--- config.mk ---
export PLATFORM = asap7
export DESIGN_NAME = multicycle_controller
export DESIGN_NICKNAME = d
export VERILOG_FILES = /design/src/rtl/multicycle_controller.sv
export SDC_FILE = /design/constraint.sdc
export NUM_CORES = 1
export LEC_CHECK = 0
export BUFFER_PORTS_ARGS = -buffer_cell BUFx2_ASAP7_75t_R
export CAP_MARGIN = 25
export CORE_MARGIN = 1
export CORE_UTILIZATION = 30
export CORNER = TC
export CTS_CLUSTER_DIAMETER = 10
export DETAILED_ROUTE_END_ITERATION = 8
export GPL_TIMING_DRIVEN = 0
export PLACE_DENSITY = 0.58
export SYNTH_ARGS = -nofsm -noshare
export SYNTH_HDL_FRONTEND = slang
export SYNTH_SLANG_ARGS = --single-unit
--- constraint.sdc ---
# times in ps, capacitances in fF
create_clock -name clk -period 285 [get_ports clk]
set_clock_uncertainty 20 [all_clocks]
set_input_delay 28.5 -clock clk [delete_from_list [all_inputs] [get_ports clk]]
set_output_delay 28.5 -clock clk [all_outputs]
set_load 2 [all_outputs]
--- src/rtl/multicycle_controller.sv ---
// rtl/multicycle_controller.sv - multicycle processor main FSM, ALU decoder and write-enable gating
module multicycle_controller (
  input  logic       clk,
  input  logic       reset,
  input  logic [1:0] Op,
  input  logic [5:0] Funct,
  input  logic [3:0] Rd,
  input  logic       CondEx,
  output logic       PCWrite,
  output logic       AdrSrc,
  output logic       MemW,
  output logic       IRWrite,
  output logic       RegW,
  output logic [1:0] ResultSrc,
  output logic       ALUSrcA,
  output logic [1:0] ALUSrcB,
  output logic [1:0] ImmSrc,
  output logic [1:0] RegSrc,
  output logic [2:0] ALUControl,
  output logic [1:0] FlagW,
  output logic       NoWrite,
  output logic [3:0] State
);

  typedef enum logic [3:0] {
    FETCH  = 4'd0,
    DECODE = 4'd1,
    MEMADR = 4'd2,
    MEMRD  = 4'd3,
    MEMWB  = 4'd4,
    MEMWR  = 4'd5,
    EXECR  = 4'd6,
    EXECI  = 4'd7,
    ALUWB  = 4'd8,
    BRANCH = 4'd9
  } state_t;

  state_t     state_q, state_d;
  logic       nowrite_q, nowrite_d;

  logic       next_pc, branch, reg_write, mem_write, ir_write, alu_op;
  logic [3:0] cmd;
  logic       is_cmp;
  logic [1:0] flagw_raw;
  logic       ok;

  assign cmd    = Funct[4:1];
  assign is_cmp = (cmd == 4'b1010);
  assign ok     = ~reset;

  // State and held compare flag; the flag only lives across EXECx -> ALUWB of a data-processing op
  always_ff @(posedge clk) begin
    if (reset) begin
      state_q   <= FETCH;
      nowrite_q <= 1'b0;
    end else begin
      state_q   <= state_d;
      nowrite_q <= nowrite_d;
    end
  end

  // Next-state logic, plus the rule for what the held compare flag becomes
  always_comb begin
    state_d   = FETCH;
    nowrite_d = 1'b0;
    case (state_q)
      FETCH:  state_d = DECODE;
      DECODE: begin
        case (Op)
          2'b01:   state_d = MEMADR;
          2'b00:   state_d = Funct[5] ? EXECI : EXECR;
          2'b10:   state_d = BRANCH;
          default: state_d = FETCH;
        endcase
        nowrite_d = (Op == 2'b00) & is_cmp;
      end
      MEMADR: state_d = Funct[0] ? MEMRD : MEMWR;
      MEMRD:  state_d = MEMWB;
      MEMWB:  state_d = FETCH;
      MEMWR:  state_d = FETCH;
      EXECR: begin
        state_d   = ALUWB;
        nowrite_d = nowrite_q;
      end
      EXECI: begin
        state_d   = ALUWB;
        nowrite_d = nowrite_q;
      end
      ALUWB:  state_d = FETCH;
      BRANCH: state_d = FETCH;
      default: state_d = FETCH;
    endcase
  end

  // Per-state datapath selects and raw (ungated) enables
  always_comb begin
    next_pc   = 1'b0;
    branch    = 1'b0;
    reg_write = 1'b0;
    mem_write = 1'b0;
    ir_write  = 1'b0;
    alu_op    = 1'b0;
    AdrSrc    = 1'b0;
    ALUSrcA   = 1'b0;
    ALUSrcB   = 2'b00;
    ResultSrc = 2'b00;
    case (state_q)
      FETCH: begin
        ALUSrcA   = 1'b1;
        ALUSrcB   = 2'b10;
        ResultSrc = 2'b10;
        ir_write  = 1'b1;
        next_pc   = 1'b1;
      end
      DECODE: begin
        ALUSrcA   = 1'b1;
        ALUSrcB   = 2'b10;
        ResultSrc = 2'b10;
      end
      MEMADR: ALUSrcB = 2'b01;
      MEMRD:  AdrSrc = 1'b1;
      MEMWB: begin
        ResultSrc = 2'b01;
        reg_write = 1'b1;
      end
      MEMWR: begin
        AdrSrc    = 1'b1;
        mem_write = 1'b1;
      end
      EXECR:  alu_op = 1'b1;
      EXECI: begin
        ALUSrcB = 2'b01;
        alu_op  = 1'b1;
      end
      ALUWB:  reg_write = 1'b1;
      BRANCH: begin
        ALUSrcB   = 2'b01;
        ResultSrc = 2'b10;
        branch    = 1'b1;
      end
      default: ;
    endcase
  end

  // ALU decoder: operation, compare indicator and raw flag enables
  always_comb begin
    ALUControl = 3'b000;
    NoWrite    = 1'b0;
    flagw_raw  = 2'b00;
    if (alu_op) begin
      case (cmd)
        4'b0100: ALUControl = 3'b000;
        4'b0010: ALUControl = 3'b001;
        4'b0000: ALUControl = 3'b010;
        4'b1100: ALUControl = 3'b011;
        4'b1010: begin
          ALUControl = 3'b001;
          NoWrite    = 1'b1;
        end
        default: ALUControl = 3'b000;
      endcase
      if (is_cmp) begin
        flagw_raw = 2'b11;
      end else begin
        flagw_raw[1] = Funct[0];
        flagw_raw[0] = Funct[0] & ((cmd == 4'b0100) | (cmd == 4'b0010));
      end
    end
  end

  // Architectural write enables: condition-gated, suppressed for compares, killed during reset
  assign MemW    = ok & mem_write & CondEx;
  assign RegW    = ok & reg_write & CondEx & ~nowrite_q;
  assign PCWrite = ok & (next_pc | (branch & CondEx) |
                         (reg_write & CondEx & (Rd == 4'd15) & ~nowrite_q));
  assign IRWrite = ok & ir_write;
  assign FlagW   = {2{ok & CondEx}} & flagw_raw;

  assign ImmSrc  = Op;
  assign RegSrc  = {(Op == 2'b01), (Op == 2'b10)};
  assign State   = state_q;

endmodule

==> results_dict.tcl, run 1 <==
set metrics [dict create \
    hpwl_um 184 \
    drcViolationCount 0 \
    async_flop_share_pct 0 \
    post_dp_cell_area_um2 12.5 \
    tightestPinTransition_ps 45.5 \
    clk-insertion-delay-late_ps 35 \
    drt.antenna.violating_nets 0 \
    crit_chain "BUFx6f -> AND2x4 -> AO21x1 -> AND4x2 -> AO21x1 -> BUFx3" \
    crit_top_cell "AO21x1" \
    hold_slack_ps 2.18 \
    max_stage_delay_ps 66 \
    drive_gt1_share_pct 65.6 \
    synth.most_common_cell "INVx1" \
    clock.fmax_mhz 3550 \
    required_ps 237 \
    finalCritPeriodShare_pct 98.7 \
    hold_viol 0 \
    p_sw_uw 29.0 \
    clk_pin_slew_ps 12 \
    synth_cells 79 \
    dp_cells 154 \
    ys.flop_type "DFFHQNx1" \
    p_per_area_nw_per_um2 6400 \
    worstPathArrival_ps 233 \
    grt_pass1_vias 893 \
    syn-num-nets 94 \
    maxCapViolCount 0 \
    port_buffers 37 \
    stdcell_count 166 \
    fp-row-count 19 \
    grt_pass1_wl_um 374 \
    netlist_top_cells_count "11 x INVx1, 8 x AND3x1, 6 x AND2x2, 6 x BUFx2" \
    yosysTopAreaCell "DFFHQNx1" \
    status "finished, final reports clean" \
    slew-limit-headroom_pct 85.8 \
    setup_viol 0 \
    num_antenna_cells 0 \
    cts_root_buf "BUFx2" \
    h-tree-depth 1 \
    dieHeight_um 7.39 \
    wl_per_cell_um 1.36 \
    peakVddDrop_mv 3.23 \
    hold_class "in2reg" \
    swShare_pct 32.7 \
    rsz0062_at_grt "yes" \
    crit_slowest_cell "DFFHQNx1" \
    grt_usage_pct 5.37 \
    ys_warn_count 1 \
    cts_tree "built" \
    vias 918 \
    cp_top_family "flip-flops" \
    ios 39 \
    crit_fanout 5 \
    synth-seq-cells 5 \
    gp_congestion 0.498 \
    stdcell_area_um2 13.8 \
    power_uw 88.5 \
    synth_cell_types 28 \
    synth_top_cell_area_share_pct 16.7 \
    final_net_count 144 \
    grt_overflow 0 \
    whs_path_depth 3 \
    grt_max_degree 11 \
    via_per_inst 5.53 \
    p_leak_uw 0.0149 \
    clkSinkCount 5 \
    cts_buffer_depth 2 \
    worstSetupPathType "reg2out" \
    firstDrtPassIters 2 \
    areaGrowthSynthToFinish_pct 58.7 \
    regToRegSetupSlack_ps 32 \
    drt-total-wl_um 225 \
    die_area_um2 54.6 \
    min_period_ps 281 \
    crit_buf_inv 2 \
    fp.dieW_um 7.39 \
    synth.yosys.seq_area_share_pct 16.7 \
    cell_internal_pwr_uw 59.6 \
    slew_violations 0 \
    yosys-top-cells-area "DFFHQNx1 17%, AND3x1 8.0%, AND2x2 6.0%" \
    cp.depth 6 \
    start_util_pct 31.8 \
    power_frac_comb_pct 47.7 \
    syn_avg_cell_area_um2 0.110 \
    cp-end-kind "output pin" \
    cp-start-kind "register" \
    clockPowerShare_pct 25.2 \
    ff2ff_path_depth 6 \
    pwr-share-seq_pct 27.1 \
    setup_tns_ps 0 \
    numCtsBuffers 3 \
    synth_area_um2 8.72 \
    core-area_um2 27.4 \
    drt_iter0_drc 31 \
]
[sequential cells by signal (all words and copies together), names as in the netlist]
name       cells
nowrite_q      1
State          4
[power by group through the flow]
stage | combinational, uW | clock, uW | sequential [uW]
5_1_grt | 44.2 | 24.3 | 24.0
6_report | 42.3 | 22.3 | 24.0
3_5_place_dp | 37.9 | 0 | 24.6
2_1_floorplan | 25.3 | 0 | 24.4
4_1_cts | 41.1 | 22.6 | 24.0
3_3_place_gp | 37.8 | 0 | 24.6
[stage by stage]
stage	setup slack [ps]	util, %
4_1_cts	-6.24	49.7
6_report	3.64	50.5
5_1_grt	-4.32	50.5
2_1_floorplan	39.7	-
3_3_place_gp	19.6	45.7
3_5_place_dp	19.4	45.7
[final timing paths]
path,from,end
min,reset,State[3]
max reg2reg,State[3],nowrite_q
max,State[3],PCWrite
min reg2reg,nowrite_q,nowrite_q
[layout make-up]
class / count / area, um^2
repair buffers: 46 / 3.67
clock buffers: 4 / 0.292
plain buffers: 8 / 0.846
flip-flops and latches: 5 / 1.47
multi-input cells: 51 / 5.67
inverters: 13 / 0.729
fillers: 172 / 13.6
tie cells: 1 / 0.0437
well taps: 38 / 1.11
[worst register-to-register path: cells and delay by family (launching register included)]
family	cells	stage delay [ps]
compound gates	1	18
simple gates	3	92
buf+inv	2	47
flops	1	66
[per-layer routing]
layer / track usage [%] / share of wire [%] / vias up / wire (um)
M6: 0 / 0 / 0 / 0
M5: 3.26 / 6.7 / 0 / 15
M1: - / - / 368 / -
M2: 11.1 / 37 / 469 / 84
M3: 10.5 / 45 / 60 / 102
M4: 1.52 / 9.8 / 21 / 22
M7: 0 / 0 / - / 0
[logic make-up after synthesis]
logic type,synth area share (%)
AND/OR/NAND/NOR,38.8
buffers and inverters,19.6
AO/OA/AOI/OAI,18.9
flip-flops,16.7
XOR/XNOR,5.52
other,0.502
[cell usage in the layout, fill, tap and decap left out, drive strengths merged]
master	count
NOR2	2
DFFHQN	5
NAND2	2
XOR2	3
AOI21	1
AND2	6
OA211	4
INV	13
OAI22	1
OR5	2
BUF	58
AO21	5
OR4	2
AOI211	1
AND5	2
TIELO	1
AND4	4
OR3	3
AND3	10
OA21	3
[repair_timing]
item	in CTS	in global routing
endpoints found under the hold margin	1	0
endpoints found under the setup margin	3	6
hold buffers	1	0
setup buffers	5	3
gates resized for setup	7	5
pin swaps	2	3
Power figures use the tool's default switching activity.
==> run 2: changes to the inputs <==
--- a/config.mk
+++ b/config.mk
@@ -13,6 +13,7 @@
 export CTS_CLUSTER_DIAMETER = 10
 export DETAILED_ROUTE_END_ITERATION = 8
 export GPL_TIMING_DRIVEN = 0
+export MAX_ROUTING_LAYER = M5
 export PLACE_DENSITY = 0.58
 export SYNTH_ARGS = -nofsm -noshare
 export SYNTH_HDL_FRONTEND = slang
==> run 2 against run 1 <==
Register-to-register slack is essentially flat; sequential power is essentially flat; largest power group unchanged; critical path depth is the same; clock-buffer cell count is the same; core utilization is the same; flip-flop and latch count is the same; worst setup slack gained 0.27 ps; global-route usage grew 1.6 points; worst hold slack gained 0.086 ps; combinational power is essentially flat.
==> results_dict.tcl, run 2 (synthesis gave the netlist of run 1 again) <==
set metrics [dict create \
    m2Wirelength_um 84 \
    vias 890 \
    cts_tree "built" \
    final_core_util_pct 50.5 \
    regToRegSetupSlack_ps 31 \
    drt_iter0_drc 31 \
    final_cell_mix "42 x BUFx2, 11 x BUFx3, 10 x INVx1, 8 x AND3x1" \
    num_antenna_cells 0 \
    crit_end "PCWrite" \
    wl_m3_um 102 \
    power_uw 88.4 \
    areaGrowthSynthToFinish_pct 58.7 \
    drcViolationCount 0 \
    slew_violations 0 \
    p_sw_uw 28.8 \
    start_util_pct 31.8 \
    min_period_ps 281 \
    final_net_count 144 \
    slew-limit-headroom_pct 85.8 \
    drt.antenna.violating_nets 0 \
    dieHeight_um 7.39 \
    dr_wl_m4_um 22 \
    die_area_um2 54.6 \
    grt_max_degree 11 \
    worstPathArrival_ps 233 \
    status "finished, final reports clean" \
    clock.fmax_mhz 3560 \
    wl_per_cell_um 1.35 \
    ff2ff_path_depth 6 \
    largest_register_ffs 4 \
    core-area_um2 27.4 \
    grt_usage_pct 6.98 \
    required_ps 237 \
    finalCritPeriodShare_pct 98.6 \
    clockPowerShare_pct 25.1 \
    fillers 172 \
    grt_overflow 0 \
    hp-start "reset" \
    setup_viol 0 \
    gp_congestion 0.554 \
    maxCapViolCount 0 \
    power_frac_comb_pct 47.8 \
    stdcell_count 166 \
    timing.rr.end "nowrite_q" \
    setup_tns_ps 0 \
    firstDrtPassIters 2 \
    via_per_inst 5.36 \
    clkSinkCount 5 \
    cts_buffer_depth 2 \
    cell_internal_pwr_uw 59.6 \
    cts_root_buf "BUFx2" \
    cp-start-kind "register" \
    hpwl_um 184 \
    crit_fanout 5 \
    p_per_area_nw_per_um2 6390 \
    numCtsBuffers 3 \
    hold_viol 0 \
    crit-reg2reg-launch "State[3]" \
    port_buffers 37 \
    worstSetupPathType "reg2out" \
    rsz0062_at_grt "yes" \
    pwr-share-seq_pct 27.1 \
    drt-total-wl_um 224 \
    dp_cells 154 \
    p_leak_uw 0.0149 \
    ios 39 \
    clk_pin_slew_ps 12 \
    grt_pass1_wl_um 372 \
    worstSetupStartpoint "State[3]" \
    hold_slack_ps 2.26 \
    grt_pass1_vias 894 \
    hold_class "in2reg" \
    layout_commonest_cell "BUFx2" \
    fp-row-count 19 \
    cp-end-kind "output pin" \
    clk-insertion-delay-late_ps 35 \
    h-tree-depth 1 \
    peakVddDrop_mv 3.21 \
    fp.dieW_um 7.39 \
    swShare_pct 32.6 \
    drive_gt1_share_pct 65.6 \
    tightestPinTransition_ps 45.5 \
]
[run 2: area by class of cell]
cell class | instances | area, um^2 | share of cell area [%]
clock buffer | 4 | 0.292 | 2.11
multi-input combinational | 51 | 5.67 | 41.0
sequential | 5 | 1.47 | 10.6
buffer | 8 | 0.846 | 6.11
tap | 38 | 1.11 | 8.01
tie | 1 | 0.0437 | 0.316
timing repair buffer | 46 | 3.67 | 26.6
inverter | 13 | 0.729 | 5.27
[run 2: worst min-delay path by stage]
stage | end | slack, ps | cells past startpoint
5_1_grt | State[3] | 1 | 3
4_1_cts | State[3] | 2 | 3
2_1_floorplan | State[3] | 3 | 1
3_3_place_gp | State[3] | 25 | 2
6_report | State[3] | 2 | 3
3_5_place_dp | State[3] | 26 | 2
[run 2: metrics by stage]
stage | setup WS (ps) | instance area, um^2
after floorplan | 39.7 | 8.72
after global placement | 19.6 | 12.5
after detailed placement | 19.3 | 12.5
after CTS | -6.31 | 13.6
after global routing | -4.32 | 13.8
final | 3.92 | 13.8
[run 2: repair_timing]
item                                    CTS  global route
pin swaps                                 2             3
setup buffers                             5             3
endpoints found under the setup margin    3             6
resized for setup                         7             5
hold buffers                              1             0
endpoints found under the hold margin     1             0
[run 2: power groups by stage]
stage                     Combinational, uW  Clock [uW]  Sequential (uW)
after detailed placement               37.9           0             24.6
final                                  42.3        22.2             24.0
after CTS                              41.1        22.6             24.0
after global placement                 37.8           0             24.6
after floorplan                        25.3           0             24.4
after global routing                   44.2        24.3             24.0
[run 2: worst max-delay path, stage by stage (launching register included)]
cell and delay [ps]:
DFFHQNx1 66, BUFx6f 27, AND2x4 19, AO21x1 15
AND4x2 35, AO21x1 16, BUFx3 18
[run 2: routing by layer]
layer  track usage (%)  vias to the layer above  share of wire, %
M3                10.6                       51                46
M6                   -                        0                 0
M7                   -                        -                 0
M2                10.7                      450                38
M5                3.10                        0               6.3
M4                1.92                       21               9.8
M1                   -                      368                 -
